<file path="src/rtl/mul_div_pkg.sv">
// Shared encodings for the iterative MULT/MULTU/DIV/DIVU sequencer and its HI/LO owner.
package mul_div_pkg;

    localparam logic [1:0] OP_MULT  = 2'b00;
    localparam logic [1:0] OP_MULTU = 2'b01;
    localparam logic [1:0] OP_DIV   = 2'b10;
    localparam logic [1:0] OP_DIVU  = 2'b11;

    typedef enum logic [1:0] {
        MULT  = OP_MULT,
        MULTU = OP_MULTU,
        DIV   = OP_DIV,
        DIVU  = OP_DIVU
    } muldiv_op_t;

    localparam logic [1:0] ST_IDLE = 2'd0;
    localparam logic [1:0] ST_RUN  = 2'd1;
    localparam logic [1:0] ST_FIX  = 2'd2;

    typedef enum logic [1:0] {
        IDLE = ST_IDLE,
        RUN  = ST_RUN,
        FIX  = ST_FIX
    } muldiv_state_t;

    // Bit 0 of the op code clears for the signed variants, bit 1 selects divide.
    function automatic logic op_is_signed(input logic [1:0] op);
        return ~op[0];
    endfunction

    function automatic logic op_is_div(input logic [1:0] op);
        return op[1];
    endfunction

endpackage

</file>
<file path="src/rtl/mul_div_sequencer_cond_negate.sv">
// Conditional two's-complement negation, used for operand magnitudes and result sign fix-up.
module cond_negate #(
    parameter int WIDTH = 32
) (
    input  logic [WIDTH-1:0] data,
    input  logic             negate,
    output logic [WIDTH-1:0] result
);

    always_comb begin
        result = negate ? (~data + {{(WIDTH-1){1'b0}}, 1'b1}) : data;
    end

endmodule

</file>
<file path="src/rtl/mul_div_sequencer.sv">
// Iterative multiply/divide unit owning HI/LO for the EX stage.
// Optional build macro MULDIV_DIVZERO_EXC_EN: divide-by-zero raises divZeroException and leaves HI/LO untouched.
module mul_div_sequencer
    import mul_div_pkg::*;
#(
    parameter int WIDTH = 32
) (
    input  logic             clk,
    input  logic             reset,
    input  logic             startMulDiv,
    input  logic [1:0]       opMulDiv,
    input  logic [WIDTH-1:0] operandA,
    input  logic [WIDTH-1:0] operandB,
    input  logic             writeHi,
    input  logic             writeLo,
    input  logic [WIDTH-1:0] dataInHiLo,
    input  logic             readHiLo,
    output logic             busyMulDiv,
    output logic             doneMulDiv,
    output logic             stallMulDiv,
    output logic [WIDTH-1:0] hiOut,
    output logic [WIDTH-1:0] loOut
`ifdef MULDIV_DIVZERO_EXC_EN
    ,
    output logic             divZeroException
`endif
);

    localparam int CNT_W = (WIDTH > 2) ? $clog2(WIDTH) : 1;
    localparam logic [CNT_W-1:0] CNT_LAST = CNT_W'(WIDTH - 1);

    muldiv_state_t    state_q, state_d;
    muldiv_op_t       op_q, op_d;
    logic             sa_q, sa_d;
    logic             sb_q, sb_d;
    logic             dz_q, dz_d;
    logic             done_q, done_d;
    logic [CNT_W-1:0] cnt_q, cnt_d;
    logic [WIDTH-1:0] acc_hi_q, acc_hi_d;
    logic [WIDTH-1:0] acc_lo_q, acc_lo_d;
    logic [WIDTH-1:0] opa_q, opa_d;
    logic [WIDTH-1:0] opb_q, opb_d;
    logic [WIDTH-1:0] hi_q, hi_d;
    logic [WIDTH-1:0] lo_q, lo_d;
`ifdef MULDIV_DIVZERO_EXC_EN
    logic             exc_q, exc_d;
`endif

    logic             start_signed;
    logic             start_div;
    logic [WIDTH-1:0] mag_a;
    logic [WIDTH-1:0] mag_b;

    assign start_signed = op_is_signed(opMulDiv);
    assign start_div    = op_is_div(opMulDiv);

    cond_negate #(.WIDTH(WIDTH)) u_mag_a (
        .data   (operandA),
        .negate (start_signed & operandA[WIDTH-1]),
        .result (mag_a)
    );

    cond_negate #(.WIDTH(WIDTH)) u_mag_b (
        .data   (operandB),
        .negate (start_signed & operandB[WIDTH-1]),
        .result (mag_b)
    );

    // Shared adder: multiply adds the multiplicand into the upper half, divide subtracts the divisor.
    logic             is_div;
    logic [WIDTH:0]   shifted_rem;
    logic [WIDTH+1:0] add_a;
    logic [WIDTH+1:0] add_b;
    logic             add_cin;
    logic [WIDTH+1:0] add_sum;
    logic             div_neg;

    assign is_div      = op_is_div(op_q);
    assign shifted_rem = {acc_hi_q, acc_lo_q[WIDTH-1]};

    always_comb begin
        add_a   = '0;
        add_b   = '0;
        add_cin = 1'b0;
        if (is_div) begin
            add_a   = {1'b0, shifted_rem};
            add_b   = ~{2'b00, opb_q};
            add_cin = 1'b1;
        end else begin
            add_a   = {2'b00, acc_hi_q};
            add_b   = acc_lo_q[0] ? {2'b00, opa_q} : '0;
            add_cin = 1'b0;
        end
    end

    assign add_sum = add_a + add_b + {{(WIDTH+1){1'b0}}, add_cin};
    assign div_neg = add_sum[WIDTH+1];

    logic [2*WIDTH-1:0] prod_fixed;
    logic [WIDTH-1:0]   quot_fixed;
    logic [WIDTH-1:0]   rem_fixed;

    cond_negate #(.WIDTH(2*WIDTH)) u_fix_prod (
        .data   ({acc_hi_q, acc_lo_q}),
        .negate (sa_q ^ sb_q),
        .result (prod_fixed)
    );

    cond_negate #(.WIDTH(WIDTH)) u_fix_quot (
        .data   (acc_lo_q),
        .negate (sa_q ^ sb_q),
        .result (quot_fixed)
    );

    cond_negate #(.WIDTH(WIDTH)) u_fix_rem (
        .data   (acc_hi_q),
        .negate (sa_q),
        .result (rem_fixed)
    );

    always_comb begin
        state_d  = state_q;
        op_d     = op_q;
        sa_d     = sa_q;
        sb_d     = sb_q;
        dz_d     = dz_q;
        done_d   = 1'b0;
        cnt_d    = cnt_q;
        acc_hi_d = acc_hi_q;
        acc_lo_d = acc_lo_q;
        opa_d    = opa_q;
        opb_d    = opb_q;
        hi_d     = hi_q;
        lo_d     = lo_q;
`ifdef MULDIV_DIVZERO_EXC_EN
        exc_d    = 1'b0;
`endif
        case (state_q)
            IDLE: begin
                if (writeHi) hi_d = dataInHiLo;
                if (writeLo) lo_d = dataInHiLo;
                if (startMulDiv) begin
                    op_d  = muldiv_op_t'(opMulDiv);
                    sa_d  = start_signed & operandA[WIDTH-1];
                    sb_d  = start_signed & operandB[WIDTH-1];
                    opa_d = mag_a;
                    opb_d = mag_b;
                    cnt_d = '0;
                    dz_d  = 1'b0;
                    if (start_div && (operandB == '0)) begin
                        dz_d     = 1'b1;
                        acc_hi_d = operandA;
                        acc_lo_d = '1;
                        state_d  = FIX;
                    end else if (start_div) begin
                        acc_hi_d = '0;
                        acc_lo_d = mag_a;
                        state_d  = RUN;
                    end else begin
                        acc_hi_d = '0;
                        acc_lo_d = mag_b;
                        state_d  = RUN;
                    end
                end
            end
            RUN: begin
                // Partial remainder stays below the divisor, so WIDTH bits hold it between steps.
                if (is_div) begin
                    acc_hi_d = div_neg ? shifted_rem[WIDTH-1:0] : add_sum[WIDTH-1:0];
                    acc_lo_d = {acc_lo_q[WIDTH-2:0], ~div_neg};
                end else begin
                    acc_hi_d = add_sum[WIDTH:1];
                    acc_lo_d = {add_sum[0], acc_lo_q[WIDTH-1:1]};
                end
                cnt_d = cnt_q + CNT_W'(1);
                if (cnt_q == CNT_LAST) state_d = FIX;
            end
            FIX: begin
                state_d = IDLE;
                done_d  = 1'b1;
                if (dz_q) begin
`ifdef MULDIV_DIVZERO_EXC_EN
                    exc_d = 1'b1;
`else
                    hi_d  = acc_hi_q;
                    lo_d  = acc_lo_q;
`endif
                end else if (is_div) begin
                    hi_d = rem_fixed;
                    lo_d = quot_fixed;
                end else begin
                    hi_d = prod_fixed[2*WIDTH-1:WIDTH];
                    lo_d = prod_fixed[WIDTH-1:0];
                end
            end
            default: state_d = IDLE;
        endcase
    end

    always_ff @(posedge clk) begin
        if (reset) begin
            state_q <= IDLE;
            done_q  <= 1'b0;
            hi_q    <= '0;
            lo_q    <= '0;
`ifdef MULDIV_DIVZERO_EXC_EN
            exc_q   <= 1'b0;
`endif
        end else begin
            state_q <= state_d;
            done_q  <= done_d;
            hi_q    <= hi_d;
            lo_q    <= lo_d;
`ifdef MULDIV_DIVZERO_EXC_EN
            exc_q   <= exc_d;
`endif
        end
    end

    // Datapath state is only consumed after a start reloads it, so it carries no reset.
    always_ff @(posedge clk) begin
        op_q     <= op_d;
        sa_q     <= sa_d;
        sb_q     <= sb_d;
        dz_q     <= dz_d;
        cnt_q    <= cnt_d;
        acc_hi_q <= acc_hi_d;
        acc_lo_q <= acc_lo_d;
        opa_q    <= opa_d;
        opb_q    <= opb_d;
    end

    assign busyMulDiv  = (state_q != IDLE);
    assign doneMulDiv  = done_q;
    assign stallMulDiv = busyMulDiv & (readHiLo | writeHi | writeLo | startMulDiv);
    assign hiOut       = hi_q;
    assign loOut       = lo_q;
`ifdef MULDIV_DIVZERO_EXC_EN
    assign divZeroException = exc_q;
`endif

endmodule

</file>
<file path="config.mk">
export PLATFORM = ihp-sg13g2
export DESIGN_NAME = mul_div_sequencer
export DESIGN_NICKNAME = d
export VERILOG_FILES = /design/src/rtl/mul_div_pkg.sv /design/src/rtl/mul_div_sequencer_cond_negate.sv /design/src/rtl/mul_div_sequencer.sv
export SDC_FILE = /design/constraint.sdc
export NUM_CORES = 1
export LEC_CHECK = 0
export BUFFER_PORTS_ARGS = -buffer_cell sg13g2_buf_2
export CAP_MARGIN = 40
export CORE_ASPECT_RATIO = 1.4
export CORE_UTILIZATION = 30
export CTS_BUF_LIST = sg13g2_buf_8
export DETAILED_ROUTE_END_ITERATION = 16
export PLACE_DENSITY = 0.54
export SLEW_MARGIN = 20
export SYNTH_ARGS = -nofsm -noshare
export SYNTH_HDL_FRONTEND = slang
export SYNTH_HIERARCHICAL = 1
export SYNTH_SLANG_ARGS = --single-unit
</file>
<file path="constraint.sdc">
create_clock -name clk -period 2.1 [get_ports clk]
set_input_delay 0.42 -clock clk [delete_from_list [all_inputs] [get_ports clk]]
set_output_delay 0.42 -clock clk [all_outputs]
set_load 0.01 [all_outputs]
</file>
==> run metrics, run 1 <==
status complete, but fails checks; failing checks setup timing; net count reported at finish 3842; Worst-path clk slew ~0.03 ns; share of cells above drive strength 1 0.129; Sw Ratio 0.341; Leak 4810 nW; placed cell count between 3000 and 4000; total global routing overflow 0; Multi-input gate area 23100 um^2; CP Cell Sequence buf_2 > buf_1 > and2_2 > xnor2_1 > a21o_1 > nor4_2 > a221oi_1 > buf_1 > and2_1 > a22oi_1 > buf_1 > o21ai_1 > nor2_2 > buf_8 > buf_16 > a221oi_1 > a21oi_1; CTS buffer count 31; worst r2r dst acc_hi_q[15]; r2r worst-path depth 17; Core Rows 108; skew final 0.0227 ns; clock root cell buf_8; Register Area ~10000 um^2; f_max 0.421 GHz; Fillers roughly 8100; origin of the worst min-delay path cnt_q[3]; period utilization 1.13; final setup fails 64; Final Hold Vio Count 0; Synth top area share 0.278; vias in the first global route 21400; Main synth FF type dfrbpq_1; clk sinks approximately 200; largest fanout on the critical path 7; fin cells 3741; min-delay worst type reg -> reg; CP Capture Type flip-flop; Port Buffers 170; CP max stage cell dfrbpq_2; minimum clock period about 2.4 ns; Critical Path Max Stage Delay 0.28 ns; launching point of the worst reg2reg path acc_lo_q[0]; initial DRC count 1500; Cells after Synth between 2000 and 3000; hold endpoint cnt_q[3]; CP dominant cell by count buf_1; TritonCTS clock tree built; Layout Utilization 0.377; Arrival @ worst endpoint 2.55 ns; Distinct cells, synth 42; cell-internal power 0.0105 W; r2r setup slk -0.28 ns; critical path type reg -> reg; DR vias about 22000; well tap count 0; VDD IR max 6.65 mV; cell accounting for the most synthesized area dfrbpq_1; Final Max Tran Viols 0; largest net degree at the start of global routing 9; Psw 0.00542 W; Top delay family on crit path compound AO/OA/AOI/OAI gates; required time worst endpoint 2.27 ns; number of max-cap violations 0; Yosys reg bits 204; Power Density 353 nW/um^2; syn_area_per_cell 13.2 um^2; Starting Density 0.301; first-pass GRT wire length 157 mm; Reg power frac 0.400; Least-Margin Pin Slew approximately 0.48 ns; Die Wd 328 um; DRC Markers 0; htree depth 2; Clk pwr share 0.140; Longest Clk Path Bufs 3; most frequent cells in the layout 676 x buf_1, 452 x o21ai_1, 307 x nand2_1; Final GP Congestion between 0.5 and 0.6; worst path bufs/invs 6; Synth area leaders dfrbpq_1 28%, o21ai_1 11%, xnor2_1 9.3%; Vias/cell ~6; Worst Setup Start Kind flip-flop; Skew-Pair Late Insertion Delay 0.30 ns; Syn Std Cell Area 36000 um^2; post-DP HPWL slightly above 90 mm; 1st-pass router iterations 5; wire per inst 28.7 um; ant diodes 0; sequential area share after synthesis 0.278; die area 146000 um^2; Final ANT Viol Nets 0; leading cell type in the layout, fill and taps excluded buf_1; setup repair after global routing missed its margin true; area delta synth->final 25.0%; worst hold path stage count 2; Die Y 445 um; # IOs 171; antenna violations before repair 1; core area 119000 um^2; Hold-fix buffers, CTS 0; YS warnings 8; combinational share of power 0.460; max-slew headroom at the worst pin 0.809; WL final 107 mm; Global Route Usage Sum 0.0941; Final WS setup -0.277 ns; max-fanout violation count 0
-- worst min-delay path, delay by kind of cell, from the launching register on --
family / cells / cell delay (ns)
AOI/OAI and AO/OA: 1 / 0.04
DFF: 1 / 0.18
and+or+nand+nor: 1 / 0.04
-- repair_timing --
item                                    4_1_cts  5_1_grt
pin swaps                                    50       49
endpoints found under the setup margin       76       86
setup buffers                                59       17
gates resized for setup                      67       34
-- power by group through the flow --
stage / sequential [W] / clock, W / combinational (W)
floorplan: 0.00639 / 0 / 0.00456
global placement: 0.00641 / 0 / 0.00688
detailed placement: 0.00641 / 0 / 0.00690
CTS: 0.00636 / 0.00226 / 0.00717
global route: 0.00642 / 0.00241 / 0.00804
finish: 0.00635 / 0.00223 / 0.00730
-- metal layers --
metal	routed length (um)	track usage	share of wire	vias up
Metal5	15	0	0.00014	-
Metal4	5700	0.00456	0.053	4
Metal3	45400	0.142	0.42	692
Metal2	56200	0.240	0.52	10100
Metal1	-	-	-	11500
-- cell usage after synthesis (2+ instances only) --
master and number:
a21o_1 23, a21oi_1 275, a21oi_2 4, a221oi_1 59, a22oi_1 35, and2_1 28, and3_1 12, and4_1 5
buf_1 206, buf_16 8, buf_2 36, buf_4 16, buf_8 17, dfrbpq_1 204, inv_1 34, mux2_1 121
nand2_1 313, nand2_2 3, nand2b_1 102, nand3_1 92, nand3b_1 29, nand4_1 22, nor2_1 140, nor2_2 2
nor2b_1 29, nor3_1 30, nor3_2 5, nor4_1 22, nor4_2 12, o21ai_1 452, or2_1 78, or3_1 30
or3_2 4, or4_1 19, or4_2 4, xnor2_1 231, xor2_1 27
-- flip-flops by register name (all words and copies together), names as in the netlist --
name and count:
sb_q 1, hiOut 32, cnt_q 5, opb_q 32
acc_hi_q 32, sa_q 1, loOut 32, acc_lo_q 32
dz_q 1, state_q 2, op_q 1, opa_q 32
doneMulDiv 1
-- worst max-delay path by stage --
stage / cells after the start / start / slack (ns) / endpoint
floorplan: 17 / acc_lo_q[0] / -0.003 / acc_hi_q[8]
global placement: 17 / acc_lo_q[0] / -0.25 / acc_hi_q[8]
detailed placement: 18 / op_q[1] / -0.40 / acc_hi_q[30]
CTS: 16 / acc_lo_q[0] / -0.20 / acc_hi_q[31]
global route: 16 / acc_lo_q[0] / -0.40 / acc_hi_q[31]
finish: 17 / acc_lo_q[0] / -0.28 / acc_hi_q[15]
-- area by class of cell --
cell class	count	area share
Timing Repair Buffer	1051	0.208
Clock buffer	33	0.0173
Clock inverter	3	0.000403
Multi-Input combinational cell	2211	0.515
Inverter	35	0.00428
Sequential cell	204	0.222
Tie cell	204	0.0329
-- stage by stage --
| stage | total power, W | setup TNS [ns] | worst slack, ns | area, um^2 | hold slack (ns) |
|---|---|---|---|---|---|
| floorplan | 0.0110 | -0.00937 | -0.00314 | 37500 | 0.262 |
| global placement | 0.0133 | -9.31 | -0.247 | 43000 | 0.275 |
| detailed placement | 0.0133 | -12.89 | -0.402 | 43100 | 0.277 |
| CTS | 0.0158 | -6.18 | -0.197 | 44700 | 0.287 |
| global route | 0.0169 | -20.43 | -0.405 | 45000 | 0.301 |
| finish | 0.0159 | -8.60 | -0.277 | 45000 | 0.286 |
-- logic make-up (layout without fill, tap and decap cells) --
kind of cell    count (synthesis)  count (layout)  synth area share
xor+xnor                      258             258             0.104
other cells                     1             204          0.000202
buf+inv                       318            1122            0.0837
flops                         204             204             0.278
compound gates                848             848             0.227
simple gates                  984             984             0.246
mux                           121             121            0.0610
(Power assumes the default switching activity.)
==> run 2: changes to the inputs <==
- GPL_TIMING_DRIVEN: not set -> 1
- SETUP_SLACK_MARGIN: not set -> 0.02
==> run 2 against run 1 <==
  * Highest routed layer is now Metal4
  * First-iteration DRC count decreased by 3.8%
  * The flow still finishes with violations (setup timing)
  * Count of clock-buffer cells in the layout did not move
  * Die area is the same
==> run metrics, run 2 (synthesis gave the netlist of run 1 again) <==
Die Wd 328 um (unchanged); most frequent cells in the layout 695 x buf_1, 452 x o21ai_1, 306 x nand2_1; CP Capture Type flip-flop; well tap count 0 (unchanged); Die Y 445 um (unchanged); f_max 0.419 GHz (-0.33%); CP max stage cell dfrbpq_2; Final Max Tran Viols 0 (unchanged); Vias/cell 5.91 (-0.71%); core area 119000 um^2 (unchanged); largest fanout on the critical path 8 (+1); DP Worst Slack -0.389 ns (+0.0126 ns); # IOs 171 (unchanged); worst path bufs/invs 8 (+2); Global Route Usage Sum 0.0926 (-0.00158); Leak 4820 nW (+0.23%); Starting Density 0.301 (unchanged); skew final 0.0216 ns (-0.00108 ns); fin cells 3728 (-0.35%); max-slew headroom at the worst pin 0.809 (about the same); status complete, but fails checks; Worst Setup Start Kind flip-flop; clock root cell buf_8; Longest Clk Path Bufs 3 (unchanged); Skew-Pair Late Insertion Delay 0.30 ns (about the same); DRC Markers 0 (unchanged); htree depth 2 (unchanged); Port Buffers 170 (unchanged); Hold-fix buffers, CTS 0 (unchanged); antenna violations before repair 0 (-1); area delta synth->final 24.1%; 1st-pass router iterations 5 (unchanged); Least-Margin Pin Slew 0.478 ns (-0.00101 ns); largest net degree at the start of global routing 9 (unchanged); final setup fails 57 (-11%); share of cells above drive strength 1 0.119 (-0.0100); clk sinks 204 (unchanged); leading cell type in the layout, fill and taps excluded buf_1; total global routing overflow 0 (unchanged); setup repair after global routing missed its margin true; first-pass GRT wire length 155 mm (-1.3%); Worst-path clk slew 0.04 ns (about the same); min-delay worst type reg -> reg; TritonCTS clock tree built; Critical Path Max Stage Delay 0.28 ns (about the same); Tot Pwr 0.0157 W (-1.0%); Arrival @ worst endpoint 2.55 ns (about the same); Top delay family on crit path buffers and inverters; max-fanout violation count 0 (unchanged); initial DRC count 1443 (-3.8%); period utilization 1.14 (+0.00375); Final GP Congestion 0.494 (-1.9%); CTS buffer count 31 (unchanged); net count reported at finish 3828 (-0.36%); minimum clock period 2.38 ns (+0.00787 ns); Layout Utilization 0.374 (-0.00269); required time worst endpoint 2.27 ns (about the same); vias in the first global route 21300 (-0.24%); die area 146000 um^2 (unchanged); number of max-cap violations 0 (unchanged); Final ANT Viol Nets 0 (unchanged); CP Cell Sequence buf_8 > buf_16 > buf_16 > nand2_2 > o21ai_1 > nand2_1 > nand3_1 > a221oi_1 > and4_1 > a22oi_1 > buf_2 > buf_2 > o21ai_1 > buf_2 > nor2_2 > buf_8 > buf_16 > a221oi_1 > a21oi_1; Final WS setup -0.284 ns (-0.00787 ns); Core Rows 108 (unchanged); Final Hold Vio Count 0 (unchanged); placed cell count 3646 (+0.19%); failing checks setup timing; Power Density 352 nW/um^2 (-0.30%); post-DP HPWL 90.0 mm (-1.5%); DR vias 22000 (-1.1%); wire per inst 28.4 um (-1.1%); WL final 106 mm (-1.4%); VDD IR max 10.8 mV (+62%); critical path type reg -> reg; ant diodes 0 (unchanged)
-- run 2: cell count changes in the layout (fill, tap and decap cells not counted), moves of 2 or more --
cell | previous run | this run
buf_8 | 82 | 70
a21oi_1 | 264 | 267
buf_16 | 4 | 7
inv_1 | 36 | 38
buf_1 | 676 | 695
buf_4 | 36 | 22
a21oi_2 | 15 | 12
buf_2 | 286 | 276
-- run 2: worst paths after layout --
kind	from	endpoint	slack (ns)	cells past startpoint
worst max-delay path	acc_lo_q[0]	acc_hi_q[7]	-0.28	19
worst min-delay path	cnt_q[3]	cnt_q[3]	0.29	2
worst max register to register	acc_lo_q[0]	acc_hi_q[7]	-0.28	19
worst min register to register	cnt_q[3]	cnt_q[3]	0.29	2
-- run 2: metal layers --
metal / GRT usage / up-vias / wire [um]
Metal1: - / 11500 / -
Metal2: 0.233 / 9985 / 55500
Metal3: 0.142 / 598 / 45400
Metal4: 0.00410 / 0 / 4980
Metal5: 0 / - / 0
-- run 2: area by class of cell --
class / instances / area [um^2]
multi-input combinational: 2211 / 23100
tie: 204 / 1480
fill: 8072 / 74700
clock buffer: 33 / 778
timing repair buffer: 1037 / 9060
clock inverter: 4 / 21.8
sequential: 204 / 10000
inverter: 35 / 192
-- run 2: per-stage QoR --
step / hold WS [ns] / setup TNS (ns) / instance area, um^2
CTS: 0.282 / -7.02 / 44300
floorplan: 0.262 / 0 / 37500
global placement: 0.274 / -10.03 / 43100
finish: 0.288 / -8.85 / 44600
detailed placement: 0.288 / -11.54 / 43100
global route: 0.288 / -18.72 / 44600
-- run 2: power by group --
part | internal (W) | switching, W
Combinational | 0.00323 | 0.00387
Clock | 0.00116 | 0.00110
Sequential | 0.00597 | 0.000379
-- run 2: tightest hold or removal path: stages, from the launching register on --
cell,delay (ns)
dfrbpq_1,0.18
nand2_1,0.04
o21ai_1,0.04
-- run 2: repair_timing --
| action | CTS | global route |
|---|---|---|
| endpoints found under the setup margin | 48 | 85 |
| setup buffers | 26 | 23 |
| pin swaps | 31 | 63 |
| gates resized for setup | 30 | 41 |
==> run 3: changes to the inputs <==
- BUFFER_PORTS_ARGS: -buffer_cell sg13g2_buf_2 -> not set
- DONT_BUFFER_PORTS: not set -> 1
- PLACE_DENSITY: 0.54 -> 0.52
==> run 3 against run 2 <==
  * The run still ends with setup timing unresolved
  * Sequential power increased by 0.6%
  * Largest cell class unchanged
  * Final cell count decreased by 5.8%
  * Die area unchanged
  * Global-route usage increased by 0.11 points
  * Sequential share of layout area increased by 0.55 points
  * Clock power about the same
  * Design area decreased by 2.4%
  * Power increased by 0.54%
  * Via count decreased by 2.9%
==> run metrics, run 3 (synthesis gave the netlist of run 1 again) <==
f_max 0.434 GHz (+3.5%); Final Max Tran Viols 0 (unchanged); Die Y 445 um (unchanged); TritonCTS clock tree built; leading cell type in the layout, fill and taps excluded buf_1; htree depth 2 (unchanged); most frequent cells in the layout 644 x buf_1, 452 x o21ai_1, 299 x nand2_1; Vias/cell 6.10 (+3.1%); Die Wd 328 um (unchanged); minimum clock period 2.30 ns (-0.0806 ns); Final GP Congestion 0.484 (-2.0%); final setup fails 64 (+12%); critical path type reg -> reg; routed wl Metal4 4.73 mm (-5.1%); Leak 4900 nW (+1.7%); net count reported at finish 3612 (-5.6%); Worst-path clk slew 0.04 ns (about the same); # IOs 171 (unchanged); fin cells 3512 (-5.8%); Least-Margin Pin Slew 0.458 ns (-0.0203 ns); Longest Clk Path Bufs 3 (unchanged); clk sinks 204 (unchanged); CTS buffer count 31 (unchanged); Port Buffers 0 (-100%); Arrival @ worst endpoint 2.48 ns (-0.07 ns); Layout Utilization 0.365 (-0.00891); status complete, but fails checks; post-DP HPWL 90.7 mm (+0.74%); min-delay worst type in -> reg; Hold-fix buffers, CTS 0 (unchanged); max-slew headroom at the worst pin 0.817 (+0.00810); number of max-cap violations 0 (unchanged); largest net degree at the start of global routing 68 (+59); wire per inst 30.6 um (+7.7%); well tap count 0 (unchanged); Core Rows 108 (unchanged); Area after DPL 40900 um^2 (-5.1%); DRC Markers 0 (unchanged); Power Density 363 nW/um^2 (+3.0%); Worst Setup Start Kind flip-flop; WL final 107 mm (+1.4%); die area 146000 um^2 (unchanged); Metal2 wire length 57.3 mm (+3.2%); Final Hold Vio Count 0 (unchanged); skew final 0.0202 ns (-0.00135 ns); total global routing overflow 0 (unchanged); area delta synth->final 21.2%; antenna violations before repair 1 (+1); Global Route Usage Sum 0.0937 (+0.00114); Starting Density 0.301 (unchanged); Skew-Pair Late Insertion Delay 0.30 ns (about the same); Final WS setup -0.204 ns (+0.0806 ns); 1st-pass router iterations 5 (unchanged); core area 119000 um^2 (unchanged); first-pass GRT wire length 155 mm (about the same); DR WL Metal3 45.4 mm (about the same); Finished Cell Area 43600 um^2 (-2.4%); DR vias 21400 (-2.9%); setup repair after global routing missed its margin true; max-fanout violation count 0 (unchanged); Top delay family on crit path compound AO/OA/AOI/OAI gates; largest fanout on the critical path 7 (-1); VDD IR max 17.3 mV (+61%); placed cell count 3394 (-6.9%); failing checks setup timing; CP Cell Sequence buf_8 > nand2_2 > mux2_1 > a221oi_1 > and4_1 > and3_2 > a21oi_2 > buf_8 > a221oi_1 > buf_2 > buf_1 > xor2_1 > mux2_1 > a22oi_1 > nand3_1; ant diodes 0 (unchanged); period utilization 1.10 (-0.0384); vias in the first global route 20400 (-4.3%); Tot Pwr 0.0158 W (+0.54%); worst path bufs/invs 4 (-4); initial DRC count 1430 (-0.90%); share of cells above drive strength 1 0.111 (-0.00803); Critical Path Max Stage Delay 0.23 ns (-0.05 ns); CP Capture Type flip-flop; Final ANT Viol Nets 0 (unchanged); required time worst endpoint 2.27 ns (about the same); clock root cell buf_8; CP max stage cell dfrbpq_2
[run 3: repair_timing]
| action | in CTS | in global routing |
|---|---|---|
| setup endpoints to repair | 72 | 92 |
| pin swaps | 82 | 206 |
| setup buffers | 53 | 32 |
| gates resized for setup | 54 | 156 |
| cloned | 0 | 0 |
[run 3: final cells by class]
class	count	area (um^2)
Fill cell	8003	75800
Multi-Input combinational cell	2211	23700
Sequential cell	204	10000
Timing Repair Buffer	821	7410
Tie cell	204	1480
Clock buffer	33	778
Inverter	35	192
Clock inverter	4	21.8
[run 3: final timing paths]
path	startpoint	end	slack (ns)	depth (start not counted)
hold reg to reg	cnt_q[3]	cnt_q[3]	0.28	2
setup reg to reg	acc_lo_q[0]	acc_hi_q[25]	-0.20	15
setup / recovery	acc_lo_q[0]	acc_hi_q[25]	-0.20	15
hold / removal	reset	loOut[19]	0.19	1
[run 3: power breakdown]
part | switching (W) | internal, W | total [W]
clock | 0.00109 | 0.00116 | 0.00226
sequential | 0.000412 | 0.00597 | 0.00639
combinational | 0.00390 | 0.00326 | 0.00716
total | 0.00541 | 0.0104 | 0.0158
[run 3: worst register-to-register path, stage by stage (launching register included)]
cell and delay [ns]:
dfrbpq_2 0.23, buf_8 0.10, nand2_2 0.03, mux2_1 0.16, a221oi_1 0.21, and4_1 0.22
and3_2 0.17, a21oi_2 0.12, buf_8 0.11, a221oi_1 0.20, buf_2 0.15, buf_1 0.08
xor2_1 0.09, mux2_1 0.13, a22oi_1 0.10, nand3_1 0.08
[run 3: through the flow]
step	worst slack, ns	TNS, ns	hold slack, ns
final	-0.204	-6.20	0.187
after global placement	-0.365	-11.61	0.271
after floorplan	0.00958	0	0.262
after CTS	-0.160	-4.72	0.168
after detailed placement	-0.356	-11.75	0.278
after global routing	-0.382	-18.16	0.145
[run 3: per-layer routing]
metal	global-route usage	vias up	share of wire
Metal1	-	11000	-
Metal2	0.241	9776	0.53
Metal3	0.142	602	0.42
Metal4	0.00166	0	0.044
Metal5	0	-	0
